===== src/rtl/timer_arb_pkg.sv =====
// Shared types and constants for the two-requester run timer arbiter.
// The optional 7-segment encoder (TIMER_ARB_SEG_EN) uses the segment constants.
package timer_arb_pkg;

  typedef enum logic [1:0] {
    IDLE  = 2'b00,
    GRANT = 2'b01,
    RUN   = 2'b10,
    DONE  = 2'b11
  } state_e;

  // Last-served pointer after reset: requester 0 wins the first tie
  localparam logic PTR_RST = 1'b1;

  // Active-low segments, bit order {g,f,e,d,c,b,a}
  localparam logic [6:0] SEG_0     = 7'b100_0000;
  localparam logic [6:0] SEG_1     = 7'b111_1001;
  localparam logic [6:0] SEG_2     = 7'b010_0100;
  localparam logic [6:0] SEG_3     = 7'b011_0000;
  localparam logic [6:0] SEG_4     = 7'b001_1001;
  localparam logic [6:0] SEG_5     = 7'b001_0010;
  localparam logic [6:0] SEG_6     = 7'b000_0010;
  localparam logic [6:0] SEG_7     = 7'b111_1000;
  localparam logic [6:0] SEG_8     = 7'b000_0000;
  localparam logic [6:0] SEG_9     = 7'b001_0000;
  localparam logic [6:0] SEG_DASH  = 7'b011_1111;
  localparam logic [6:0] SEG_BLANK = 7'b111_1111;

  function automatic logic [6:0] seg_digit(input logic [3:0] d);
    logic [6:0] seg;
    seg = SEG_BLANK;
    case (d)
      4'd0: seg = SEG_0;
      4'd1: seg = SEG_1;
      4'd2: seg = SEG_2;
      4'd3: seg = SEG_3;
      4'd4: seg = SEG_4;
      4'd5: seg = SEG_5;
      4'd6: seg = SEG_6;
      4'd7: seg = SEG_7;
      4'd8: seg = SEG_8;
      4'd9: seg = SEG_9;
      default: seg = SEG_BLANK;
    endcase
    return seg;
  endfunction

endpackage


===== src/rtl/sec_tick_gen.sv =====
// One-second tick prescaler: counts 0..SEC_CNT-1 while enabled, tick on the last count.
module sec_tick_gen #(
  parameter int unsigned SEC_CNT = 10
) (
  input  logic clk,
  input  logic reset,
  input  logic i_en,
  input  logic i_clr,
  output logic o_tick
);

  localparam int unsigned CNT_W = (SEC_CNT > 1) ? $clog2(SEC_CNT) : 1;
  localparam logic [CNT_W-1:0] CNT_MAX = CNT_W'(SEC_CNT - 1);

  logic [CNT_W-1:0] tick_cnt;

  always_ff @(posedge clk or posedge reset) begin
    if (reset) begin
      tick_cnt <= '0;
    end else if (i_clr) begin
      tick_cnt <= '0;
    end else if (i_en) begin
      tick_cnt <= (tick_cnt == CNT_MAX) ? '0 : tick_cnt + CNT_W'(1);
    end
  end

  // Combinational so the owner FSM reacts in the same cycle as the last count
  assign o_tick = i_en && (tick_cnt == CNT_MAX);

endmodule


===== src/rtl/timer_arbiter.sv =====
// Round-robin arbiter sharing one seconds countdown timer between two requesters.
// Define TIMER_ARB_SEG_EN to add the registered 7-segment owner/remain display.
module timer_arbiter
  import timer_arb_pkg::*;
#(
  parameter int unsigned SEC_CNT = 10,
  parameter int unsigned DUR_W   = 3
) (
  input  logic             clk,
  input  logic             reset,
  input  logic [1:0]       i_req,
  input  logic [DUR_W-1:0] i_dur0,
  input  logic [DUR_W-1:0] i_dur1,
  output logic [1:0]       o_gnt,
  output logic             o_busy,
  output logic [1:0]       o_done,
  output logic [1:0]       o_abort,
  output logic [DUR_W-1:0] o_remain
`ifdef TIMER_ARB_SEG_EN
  ,
  output logic [6:0]       o_seven0,
  output logic [6:0]       o_seven1
`endif
);

  state_e           state, state_nxt;
  logic             ptr, ptr_nxt;
  logic             owner, owner_nxt;
  logic [1:0]       gnt_nxt, done_nxt, abort_nxt;
  logic [DUR_W-1:0] remain_nxt;
  logic [DUR_W-1:0] own_dur_c;
  logic             own_req_c;
  logic             win_c;
  logic             tick_c;

  sec_tick_gen #(
    .SEC_CNT (SEC_CNT)
  ) u_tick (
    .clk    (clk),
    .reset  (reset),
    .i_en   (state == RUN),
    .i_clr  (state == GRANT),
    .o_tick (tick_c)
  );

  always_ff @(posedge clk or posedge reset) begin
    if (reset) begin
      state    <= IDLE;
      ptr      <= PTR_RST;
      owner    <= 1'b0;
      o_gnt    <= '0;
      o_busy   <= 1'b0;
      o_done   <= '0;
      o_abort  <= '0;
      o_remain <= '0;
    end else begin
      state    <= state_nxt;
      ptr      <= ptr_nxt;
      owner    <= owner_nxt;
      o_gnt    <= gnt_nxt;
      o_busy   <= (state_nxt != IDLE);
      o_done   <= done_nxt;
      o_abort  <= abort_nxt;
      o_remain <= remain_nxt;
    end
  end

  // Next state plus next values of every registered output
  always_comb begin
    state_nxt  = state;
    ptr_nxt    = ptr;
    owner_nxt  = owner;
    gnt_nxt    = o_gnt;
    done_nxt   = '0;
    abort_nxt  = '0;
    remain_nxt = o_remain;
    win_c      = 1'b0;
    own_dur_c  = owner ? i_dur1 : i_dur0;
    own_req_c  = i_req[owner];

    case (state)
      IDLE: begin
        gnt_nxt    = '0;
        remain_nxt = '0;
        if (|i_req) begin
          // On a tie the requester not served last wins
          win_c     = (i_req == 2'b11) ? ~ptr : i_req[1];
          state_nxt = GRANT;
          ptr_nxt   = win_c;
          owner_nxt = win_c;
          gnt_nxt   = win_c ? 2'b10 : 2'b01;
        end
      end
      GRANT: begin
        remain_nxt = own_dur_c;
        if (own_dur_c != '0) begin
          state_nxt = RUN;
        end else begin
          state_nxt = DONE;
          done_nxt  = o_gnt;
        end
      end
      RUN: begin
        // A dropped request beats a same-cycle final tick
        if (!own_req_c) begin
          state_nxt = DONE;
          abort_nxt = o_gnt;
        end else if (tick_c) begin
          remain_nxt = o_remain - DUR_W'(1);
          if (o_remain == DUR_W'(1)) begin
            state_nxt = DONE;
            done_nxt  = o_gnt;
          end
        end
      end
      DONE: begin
        state_nxt  = IDLE;
        gnt_nxt    = '0;
        remain_nxt = '0;
      end
      default: begin
        state_nxt = IDLE;
      end
    endcase
  end

`ifdef TIMER_ARB_SEG_EN
  logic [3:0] digit_c;

  always_comb begin
    digit_c = (32'(o_remain) > 32'd9) ? 4'hF : 4'(o_remain);
  end

  // Display follows the registered outputs, one cycle behind o_remain
  always_ff @(posedge clk or posedge reset) begin
    if (reset) begin
      o_seven0 <= SEG_BLANK;
      o_seven1 <= SEG_BLANK;
    end else begin
      o_seven0 <= o_busy ? seg_digit(digit_c) : SEG_DASH;
      o_seven1 <= o_busy ? (owner ? SEG_1 : SEG_0) : SEG_BLANK;
    end
  end
`endif

endmodule


===== config.mk =====
export PLATFORM = asap7
export DESIGN_NAME = timer_arbiter
export DESIGN_NICKNAME = d
export VERILOG_FILES = /design/src/rtl/timer_arb_pkg.sv /design/src/rtl/sec_tick_gen.sv /design/src/rtl/timer_arbiter.sv
export SDC_FILE = /design/constraint.sdc
export NUM_CORES = 1
export LEC_CHECK = 0
export BUFFER_PORTS_ARGS = -buffer_cell BUFx2_ASAP7_75t_R
export CORE_MARGIN = 0.5
export CORE_UTILIZATION = 46
export CORNER = BC
export CTS_BUF_LIST = BUFx4_ASAP7_75t_R
export CTS_CLUSTER_DIAMETER = 5
export DETAILED_ROUTE_END_ITERATION = 6
export PLACE_DENSITY = 0.74
export SKIP_LAST_GASP = 1
export SYNTH_ARGS = -nofsm -noshare
export SYNTH_HDL_FRONTEND = slang
export SYNTH_SLANG_ARGS = --single-unit

===== constraint.sdc =====
# times in ps, capacitances in fF
create_clock -name clk -period 190 [get_ports clk]
set_input_delay 57 -clock clk [delete_from_list [all_inputs] [get_ports clk]]
set_output_delay 57 -clock clk [all_outputs]
set_load 5 [all_outputs]

# Word-level counts from Yosys, hierarchy flattened
# Cells that the tools add are included.
[classes] n_bitwise=1 n_mux=26 magnitude_cmp=1 addsub=2 n_eq_ne=8 reduce_logical=10
[op_table] cell="$mux 2" count=12
[op_table] cell="$mux 4" count=3
[op_table] cell="$mux 3" count=3
[op_table] cell="$pmux 3 s3" count=1
[op_table] cell="$pmux 2 s2" count=2
[op_table] cell="$pmux 2 s4" count=1
[op_table] cell="$eq 2x2->1 const B" count=3
[op_table] cell="$reduce_bool 2->1" count=3
[op_table] cell="$add 4x1->4 const B" count=1
[op_table] cell="$eq 4x4->1 const B" count=1
[op_table] cell="$mux 1" count=4
[op_table] cell="$ne 2x2->1 const B" count=2
[op_table] cell="$reduce_and 2->1" count=2
[op_table] cell="$reduce_or 2->1" count=2
[op_table] cell="$eq 3x1->1 const B" count=1
[op_table] cell="$reduce_bool 3->1" count=1
[op_table] cell="$sub 3x1->3 const B" count=1
[op_table] cell="$eq 2x1->1 const B" count=1
[op_table] cell="$logic_not 2->1" count=1
[op_table] cell="$lt 1x2->1 const B" count=1
[op_table] cell="$logic_and 1x1->1" count=1
[op_table] cell="$not 1->1" count=1
[totals] output_inout_bits=10 wordCells=57 regBits=18 inputBits=10

# Logic depth before layout (Yosys ltp)
# Gate-level depths: netlist of run 1.
[logic_depth] depth_word=6 ltp_mapped=5 ltp_nobuf=4

# By module
# From an unflattened synthesis of run 1, not the netlist that was laid out.
[hier_totals] hier_cells=107 hier_area_um2=14.595
[modules_own_cells] module="timer_arbiter" cells_per_inst=81 area_per_inst_um2=11.154 instances=1
[modules_own_cells] module="sec_tick_gen" cells_per_inst=26 area_per_inst_um2=3.441 instances=1

# Worst setup path before layout of run 1
# No wires, ideal clock.
[synth_path] path_kind="reg2reg" startpoint="reg state[1]" endpoint="reg o_done[0]" arrival_ps=153.2 period_less_slack_ps=168.2 setup_slack_ps=21.8 setup_ps=15.0 stages_incl_launch_ff=6 required_ps=175.0 path_cell_list="DFFASRHQNx1 > BUFx6f > OR2x6 > OR5x1 > OA33x2 > NOR2x1"
[synth_between] elab_chain_cells=5 word_cells_on_any_way=6 classes_between="2 x eq/ne; 3 x mux; 1 x reduce/logical"
[synth_rtl] item="from (decl)" line="timer_arbiter.sv:26" text="state_e state, state_nxt;"
[synth_rtl] item="from (signal assigned)" line="timer_arbiter.sv:57" text="state <= state_nxt;"
[synth_rtl] item="$eq 2x2->1" line="timer_arbiter.sv:41, timer_arbiter.sv:81"
[synth_rtl] item="$logic_and 1x1->1" line="sec_tick_gen.sv:28" text="assign o_tick = i_en && (tick_cnt == CNT_MAX);"
[synth_rtl] item="$mux 2" line="timer_arbiter.sv:108" text="end else if (tick_c) begin"
[synth_rtl] item="$mux 2" line="timer_arbiter.sv:105" text="if (!own_req_c) begin"
[synth_rtl] item="$pmux 2 s2 *" line="timer_arbiter.sv:81" text="case (state)"
[synth_rtl] item="net done_nxt[0]" line="timer_arbiter.sv:29" text="logic [1:0] gnt_nxt, done_nxt, abort_nxt;"
[synth_rtl] item="to (signal assigned)" line="timer_arbiter.sv:62" text="o_done <= done_nxt;"
[synth_rtl] item="to (decl)" line="timer_arbiter.sv:16" text="output logic [1:0] o_done,"
# Mark *: on every way through the listed nets, which the timed path passes. The rest lies on a longest branch.
# A chain may end at the register's enable or synchronous reset.

# Worst setup path in the final report of run 1
[layout_path] startpoint="reg o_remain[1]" endpoint="out o_remain[1]"
[layout_lines] item="from (decl)" line="timer_arbiter.sv:18" text="output logic [DUR_W-1:0] o_remain"
[layout_lines] item="from (signal assigned)" line="timer_arbiter.sv:64" text="o_remain <= remain_nxt;"
# No word-level cell between the ends.

==> impl_metrics.yaml, run 1 <==
route:
  wl_um: 283
  ant_nets: 0
  drt_iter0_markers: 22
  routedWlPerCell_um: 1.401
  drc: 0
  num_vias: 1218
  viasPerCell: 6.030
  first_pass_iters: 2
pwr:
  vdd_ir_drop_max_v: 0.02037
  p_leak_nw: 9.444
  power_density_nw_per_um2: 44410
die:
  initial_utilization: 0.4815
  io_pins: 20
  die_y_um: 6.856
  die-area_sq_um: 47.00
  die_x_um: 6.856
  rows: 21
  core_sq_um: 32.76
cts:
  tritoncts: "done"
  clkTransAtPathRegs_ps: 16
  numCtsBuffers: 3
  htree_levels: 1
  clock-sinks: 18
  cts_root_buffer: "BUFx4"
  insertion_delay_ps: 38
  clock_path_buffers: 2
cells_and_area:
  fill_cells: 180
  drive_gt1_frac: 0.3375
  antennaDiodeCount: 0
  final_cell_mix: "BUFx2 (19), DFFASRHQNx1 (18), TIEHIx1 (18)"
  stdcell_area_sq_um: 19.90
  nNetsFinal: 171
  final_common_cell: "BUFx2"
  syn2layout_area_growth_pct: 26.15
critical_path:
  cp_max_fo: 5
  critPathKind: "reg -> out"
  crit_path_start_kind: "flip-flop"
  rr_worst_depth: 4
  crit_required_ps: 133
  cp.arrival_ps: 128
  worstSetupEndpointType: "primary output"
timing:
  finalHoldViolCount: 0
  relSlewSlack: 0.8174
  tightest_slew_ps: 58.42
  period_minus_slack_ps: 185.2
  grt_setup_unrepaired: "no"
  setup_tns_ps: 0
  slew_viol_final: 0
  setup_viol: 0
  skew_ps: 1.681
  max_freq_mhz: 5399
  min_period_over_period: 0.9748
logic_synthesis:
  synth_compound_area_frac: 0.2495
  synth_seq_cells: 18
  yosys.area_share.simple: 0.2274
  post-synth-top-area-fraction: 0.4325
  yosysWarnings: 1
  synth-xor-area-share: 0.02033
  synthCells: 115
  yosysUniqueCellTypes: 24
  synth_fa_ha_area_frac: 0
  yosys.area.top_type: "DFFASRHQNx1"
  yosysSeqAreaShare: 0.4325
  syn_area_per_cell_sq_um: 0.1372
  yosys-top-cells-area: "DFFASRHQNx1 (43%), AO21x1 (6.1%), INVx1 (5.0%)"
  synth_comb_area_leader: "compound AO/OA/AOI/OAI gates"
  syn_area_sq_um: 15.78
grt:
  grt_usage: 0.07940
  overflow: 0
  top_usage_layer: "M2"
  grtUsagem2: 0.1903
  grt_max_degree: 15
  grt_pass1_vias: 1098
  grt_use_m3: 0.1507
  grt_util_m4: 0.01648
  grt_pass1_wl_um: 485
place:
  numPortBuffers: 19
  dpl.hpwl_um: 223.5
  placed_cell_area_sq_um: 19.44
  gp_congestion: 0.4912
run_status:
  run_status: "finished clean"
hold_path:
  hp-class: "in -> async"
flow_run:
  cap_violations: 0
-- cells by family (layout without fill, tap and decap cells) --
group | Yosys count | in the layout
compound gates | 34 | 34
xor+xnor | 2 | 2
buf+inv | 21 | 49
flops | 18 | 18
other cells | 1 | 18
simple gates | 39 | 39
-- final timing paths --
path / start / end / slack, ps
max in group asynchronous: reset / u_tick.tick_cnt[3]$_DFFE_PP0P_ / 117
min in group clk: i_req[0] / owner$_DFFE_PP0P_ / 44
setup reg to reg: owner$_DFFE_PP0P_ / o_remain[2]$_DFFE_PP0P_ / 20
hold / removal: reset / o_done[0]$_DFF_PP0_ / 29
hold reg to reg: o_gnt[0]$_DFFE_PP0P_ / o_done[0]$_DFF_PP0_ / 45
setup / recovery: o_remain[1]$_DFFE_PP0P_ / o_remain[1] / 5
-- synth_stat cells --
| master | count |
|---|---|
| DFFASRHQNx1 | 18 |
| INVx1 | 18 |
| AO21x1 | 11 |
| NAND2x1 | 9 |
| AND3x1 | 7 |
| AND2x2 | 6 |
| OA21x2 | 6 |
| OR3x1 | 6 |
| AO32x1 | 5 |
| NOR2x1 | 5 |
| AO211x2 | 3 |
| OA211x2 | 3 |
| OAI21x1 | 3 |
| OR4x1 | 3 |
| AOI21x1 | 2 |
| XOR2x2 | 2 |
| AND4x1 | 1 |
| BUFx2 | 1 |
| BUFx6f | 1 |
| INVx2 | 1 |
| OA33x2 | 1 |
| OR2x6 | 1 |
| OR5x1 | 1 |
| TIEHIx1 | 1 |
-- report_power, final --
group | total [mW] | switching, mW | internal (mW)
combinational | 0.542 | 0.286 | 0.257
clock | 0.0853 | 0.0457 | 0.0396
sequential | 0.256 | 0.0500 | 0.206
total | 0.884 | 0.381 | 0.503
-- layout make-up --
class / instances / area, sq um / area share
tap: 42 / 1.225 / 0.06154
tie: 18 / 0.7873 / 0.03956
clock buffer: 3 / 0.3062 / 0.01538
inverter: 19 / 0.8602 / 0.04322
timing repair buffer: 26 / 1.997 / 0.1004
sequential: 18 / 6.823 / 0.3429
multi-input combinational: 75 / 7.844 / 0.3941
clock inverter: 1 / 0.05832 / 0.002930
-- critical path, stage by stage, from the launching register on --
cell and delay, ps:
DFFASRHQNx1 51, INVx2 16, BUFx2 23
-- per-stage QoR --
| stage | hold WS (ps) | total power [mW] | instances | setup WS (ps) | util |
|---|---|---|---|---|---|
| 2_1_floorplan | 41.41 | 0.7031 | 132 | 21.82 | - |
| 3_3_place_gp | 42.86 | 0.7860 | 197 | 22.39 | 0.5932 |
| 3_5_place_dp | 43.66 | 0.7936 | 197 | 20.72 | 0.5932 |
| 4_1_cts | 29.45 | 0.8861 | 202 | 4.550 | 0.6075 |
| 5_1_grt | 29.29 | 0.9178 | 202 | 1.330 | 0.6075 |
| 6_report | 28.96 | 0.8838 | 202 | 4.794 | 0.6075 |
-- per-layer routing --
layer | up-vias | share of wire | routed length (um)
M2 | 653 | 0.39 | 109
M1 | 471 | - | -
M4 | 18 | 0.071 | 20
M6 | 0 | 0 | 0
M5 | 0 | 0.039 | 11
M7 | - | 0 | 0
M3 | 76 | 0.50 | 142
-- state kept, by name (all words and copies together), names as in the netlist --
signal           count
ptr                  1
o_remain             3
state                2
o_abort              2
o_done               2
o_gnt                2
o_busy               1
owner                1
u_tick.tick_cnt      4
-- what timing repair did --
| item | in CTS | in global routing |
|---|---|---|
| resized for setup | 1 | 0 |
| hold buffers | 0 | 0 |
| setup endpoints to repair | 2 | 0 |
| setup buffers | 1 | 0 |
No activity file was read; power rests on OpenSTA's default activity.
==> run 2, diff against run 1 <==
- CORE_UTILIZATION: 46 -> 56
- PLACE_DENSITY: 0.74 -> 0.85
==> run 2 against run 1 <==
Against the previous run:
- worst hold slack improved by 1.7 ps
- wire length rose by 1.8%
- combinational power barely moved
- total power rose by 0.53%
- core utilization rose by 13 points
- register-to-register slack got worse by 2 ps
- non-clock buffer count did not move
- clock skew barely moved
- sequential power barely moved
- final cell count fell by 2.0%
- via count rose by 2.6%
- critical path type unchanged
- largest power group unchanged
==> impl_metrics.yaml, run 2 (same netlist as run 1, synthesis figures left out) <==
grt:
  overflow: 0
  grtUsagem2: 0.2057
  grt_pass1_wl_um: 502
  grt_pass1_vias: 1187
  grt_usage: 0.09431
  grt_use_m3: 0.2006
  grt_max_degree: 15
  top_usage_layer: "M2"
  grt_util_m4: 0.02686
die:
  die-area_sq_um: 39.78
  die_y_um: 6.307
  rows: 19
  initial_utilization: 0.5871
  io_pins: 20
  core_sq_um: 26.87
  die_x_um: 6.307
critical_path:
  rr_worst_depth: 4
  cp_max_fo: 5
  critPathKind: "reg -> out"
  cp.arrival_ps: 128
  critPathLaunch: "o_remain[1]$_DFFE_PP0P_"
  regToRegStartpoint: "owner$_DFFE_PP0P_"
  crit_required_ps: 133
  worstSetupEndpointType: "primary output"
  crit_path_start_kind: "flip-flop"
cts:
  clock_path_buffers: 2
  insertion_delay_ps: 38
  numCtsBuffers: 3
  clkTransAtPathRegs_ps: 16
  cts_root_buffer: "BUFx4"
  clock-sinks: 18
  tritoncts: "done"
  htree_levels: 1
timing:
  setup_tns_ps: 0
  min_period_over_period: 0.9755
  setup_viol: 0
  relSlewSlack: 0.8009
  slew_viol_final: 0
  finalHoldViolCount: 0
  max_freq_mhz: 5395
  timing.hold.ws_ps: 30.67
  grt_setup_unrepaired: "no"
  tightest_slew_ps: 63.70
  skew_ps: 1.721
  period_minus_slack_ps: 185.3
place:
  dpl.hpwl_um: 234.9
  gp_congestion: 0.5328
  placed_cell_area_sq_um: 19.32
  numPortBuffers: 19
flow_run:
  cap_violations: 0
cells_and_area:
  top_register: "u_tick.tick_cnt"
  final_common_cell: "BUFx2"
  reg_top3: "u_tick.tick_cnt: 4 flops, o_remain: 3 flops"
  syn2layout_area_growth_pct: 25.41
  drive_gt1_frac: 0.3375
  nNetsFinal: 171
  largest_reg_flops: 4
  antennaDiodeCount: 0
  final_cell_mix: "BUFx2 (19), DFFASRHQNx1 (18), TIEHIx1 (18)"
  fill_cells: 151
  stdcell_area_sq_um: 19.79
route:
  drc: 0
  routedWlPerCell_um: 1.455
  viasPerCell: 6.313
  wl_um: 288
  first_pass_iters: 2
  num_vias: 1250
  ant_nets: 0
  drt_iter0_markers: 14
pwr:
  power_uw: 888.5
  p_leak_nw: 9.444
  power_density_nw_per_um2: 44910
  vdd_ir_drop_max_v: 0.02672
run_status:
  run_status: "finished clean"
hold_path:
  hp-class: "in -> async"
-- run 2: cell counts in the layout (fill, tap and decap cells not counted) --
No cell type changed its count.
-- run 2: worst paths after layout --
path / end / slack [ps]
max: o_remain[1] / 5
min: o_done[0]$_DFF_PP0_ / 31
max reg2reg: o_remain[1]$_DFFE_PP0P_ / 18
min in group clk: o_done[0]$_DFF_PP0_ / 44
max in group asynchronous: u_tick.tick_cnt[2]$_DFFE_PP0P_ / 115
min reg2reg: o_done[0]$_DFF_PP0_ / 44
-- run 2: layout make-up --
class / count / area (sq um) / area share
clock buffers: 3 / 0.3062 / 0.01548
clock inverters: 1 / 0.05832 / 0.002948
inverters: 19 / 0.8602 / 0.04348
multi-input cells: 75 / 7.844 / 0.3965
flip-flops and latches: 18 / 6.823 / 0.3449
well taps: 38 / 1.108 / 0.05601
tie cells: 18 / 0.7873 / 0.03979
repair buffers: 26 / 1.997 / 0.1010
-- run 2: what timing repair did --
action,CTS,global route
hold buffers,0,0
gates resized for setup,1,0
setup endpoints to repair,2,0
setup buffers,1,0
-- run 2: through the flow --
| stage | std cells | util | setup WS, ps |
|---|---|---|---|
| 6_report | 198 | 0.7363 | 4.658 |
| 5_1_grt | 198 | 0.7363 | 1.735 |
| 4_1_cts | 198 | 0.7363 | 5.405 |
| 3_5_place_dp | 193 | 0.7189 | 20.62 |
| 3_3_place_gp | 193 | 0.7189 | 22.47 |
| 2_1_floorplan | 132 | - | 21.82 |
-- run 2: metal layers --
layer | up-vias | wire [um]
M2 | 672 | 94
M4 | 14 | 31
M6 | 0 | 0
M3 | 93 | 154
M7 | - | 0
M5 | 0 | 7
M1 | 471 | -
-- run 2: worst max-delay path: stages (launching register included) --
cell         delay [ps]
DFFASRHQNx1          51
INVx2                16
BUFx2                23
-- run 2: power breakdown --
group	switching [mW]	internal, mW	total (mW)
registers	0.0523	0.206	0.259
logic	0.288	0.257	0.545
clock network	0.0451	0.0396	0.0848
total	0.386	0.503	0.888
==> run 3, diff against run 2 <==
- CORE_ASPECT_RATIO: default -> 0.75
==> run 3 against run 2 <==
Against the previous run:
- design area shrank 1.5%
- sequential share of layout area grew 0.52 points
- clock-buffer cell count is the same
- clock power shrank 0.5%
- final cell count shrank 4.0%
- non-clock buffer count shrank 2
- total power shrank 0.39%
- sequential power grew 3%
==> impl_metrics.yaml, run 3 (same netlist as run 1, synthesis figures left out) <==
timing:
  slew_viol_final: 0
  skew_ps: 2.220
  finalHoldViolCount: 0
  setup_tns_ps: 0
  timing.hold.ws_ps: 42.63
  period_minus_slack_ps: 185.9
  relSlewSlack: 0.6473
  setup_viol: 0
  tightest_slew_ps: 112.9
  grt_setup_unrepaired: "no"
  min_period_over_period: 0.9784
  max_freq_mhz: 5379
cells_and_area:
  top_register: "u_tick.tick_cnt"
  final_common_cell: "BUFx2"
  largest_reg_flops: 4
  final_cell_mix: "BUFx2 (19), DFFASRHQNx1 (18), TIEHIx1 (18)"
  nNetsFinal: 169
  syn2layout_area_growth_pct: 23.56
  antennaDiodeCount: 0
  reg_top3: "u_tick.tick_cnt: 4 flops, o_remain: 3 flops"
  drive_gt1_frac: 0.3291
route:
  wl_um: 288
  ant_nets: 0
  num_vias: 1190
  viasPerCell: 6.263
  drc: 0
  first_pass_iters: 3
  drt_iter0_markers: 16
  routedWlPerCell_um: 1.516
die:
  rows: 16
  die_y_um: 5.596
  die-area_sq_um: 39.89
  initial_utilization: 0.6038
  die_x_um: 7.128
  io_pins: 20
  core_sq_um: 26.13
grt:
  overflow: 0
  grt_pass1_vias: 1100
  grt_usage: 0.09689
  grt_max_degree: 19
  grt_pass1_wl_um: 461
critical_path:
  crit_required_ps: 133
  max_stage_delay_ps: 52
  crit_path_start_kind: "flip-flop"
  cp_max_fo: 5
  rr_worst_depth: 4
  crit_family: "flip-flops"
  path_cells: "INVx2 > BUFx2"
  timing.critical_path.buf_inv: 2
  cp.arrival_ps: 129
  critPathKind: "reg -> out"
  slowest_stage: "DFFASRHQNx1"
  worstSetupEndpointType: "primary output"
  path_depth: 2
pwr:
  power_density_nw_per_um2: 45400
  p_leak_nw: 9.382
  vdd_ir_drop_max_v: 0.008703
  power_uw: 885.0
cts:
  insertion_delay_ps: 39
  clock-sinks: 18
  cts_root_buffer: "BUFx4"
  tritoncts: "done"
  numCtsBuffers: 3
  clkTransAtPathRegs_ps: 15
  clock_path_buffers: 2
  htree_levels: 1
run_status:
  run_status: "finished clean"
place:
  numPortBuffers: 19
  gp_congestion: 0.5321
  dpl.hpwl_um: 227.3
hold_path:
  hp-class: "in -> async"
flow_run:
  cap_violations: 0
==> run 3: changes by cell type in the layout (fill, tap and decap cells not counted) <==
cell    change
BUFx6f      +1
BUFx3       -3
==> run 3: final cells by class <==
class	instances	area, sq um
tap	32	0.9331
inverter	19	0.8602
tie	18	0.7873
multi-input combinational	75	7.844
clock inverter	1	0.05832
sequential	18	6.823
clock buffer	3	0.3062
timing repair buffer	24	1.881
fill	148	6.634
==> run 3: per-layer routing <==
metal  up-vias  global-route usage  routed length, um
M5           0             0.01587                  6
M2         625              0.2119                103
M4          11             0.03621                 31
M6           0                   0                  0
M7           -                   0                  0
M3          87              0.2081                147
M1         467                   -                  -
==> run 3: path summary, 6_finish.rpt <==
check | slack, ps | from | to
min in group clk | 44 | o_gnt[0]$_DFFE_PP0P_ | o_done[0]$_DFF_PP0_
min | 43 | reset | o_abort[1]$_DFF_PP0_
max reg2reg | 14 | state[1]$_DFF_PP0_ | o_done[0]$_DFF_PP0_
max in group asynchronous | 100 | reset | ptr$_DFFE_PP1P_
max | 4 | o_remain[1]$_DFFE_PP0P_ | o_remain[1]
min reg2reg | 44 | o_gnt[0]$_DFFE_PP0P_ | o_done[0]$_DFF_PP0_
==> run 3: where the power goes <==
part	total, mW	internal [mW]	switching [mW]
Sequential	0.266	0.207	0.0591
Combinational	0.535	0.255	0.280
Clock	0.0844	0.0396	0.0448
==> run 3: through the flow <==
stage | util | area, sq um | cells | setup WS (ps)
detailed placement | 0.7282 | 19.03 | 185 | 16.86
CTS | 0.7461 | 19.49 | 190 | 5.169
global placement | 0.7282 | 19.03 | 185 | 20.11
finish | 0.7461 | 19.49 | 190 | 4.096
floorplan | - | 16.52 | 132 | 21.82
global route | 0.7461 | 19.49 | 190 | 0.08819
==> run 3: what timing repair did <==
action                                  4_1_cts  5_1_grt
gates resized for setup                       1        0
hold buffers                                  0        0
endpoints found under the setup margin        2        0
setup buffers                                 1        0
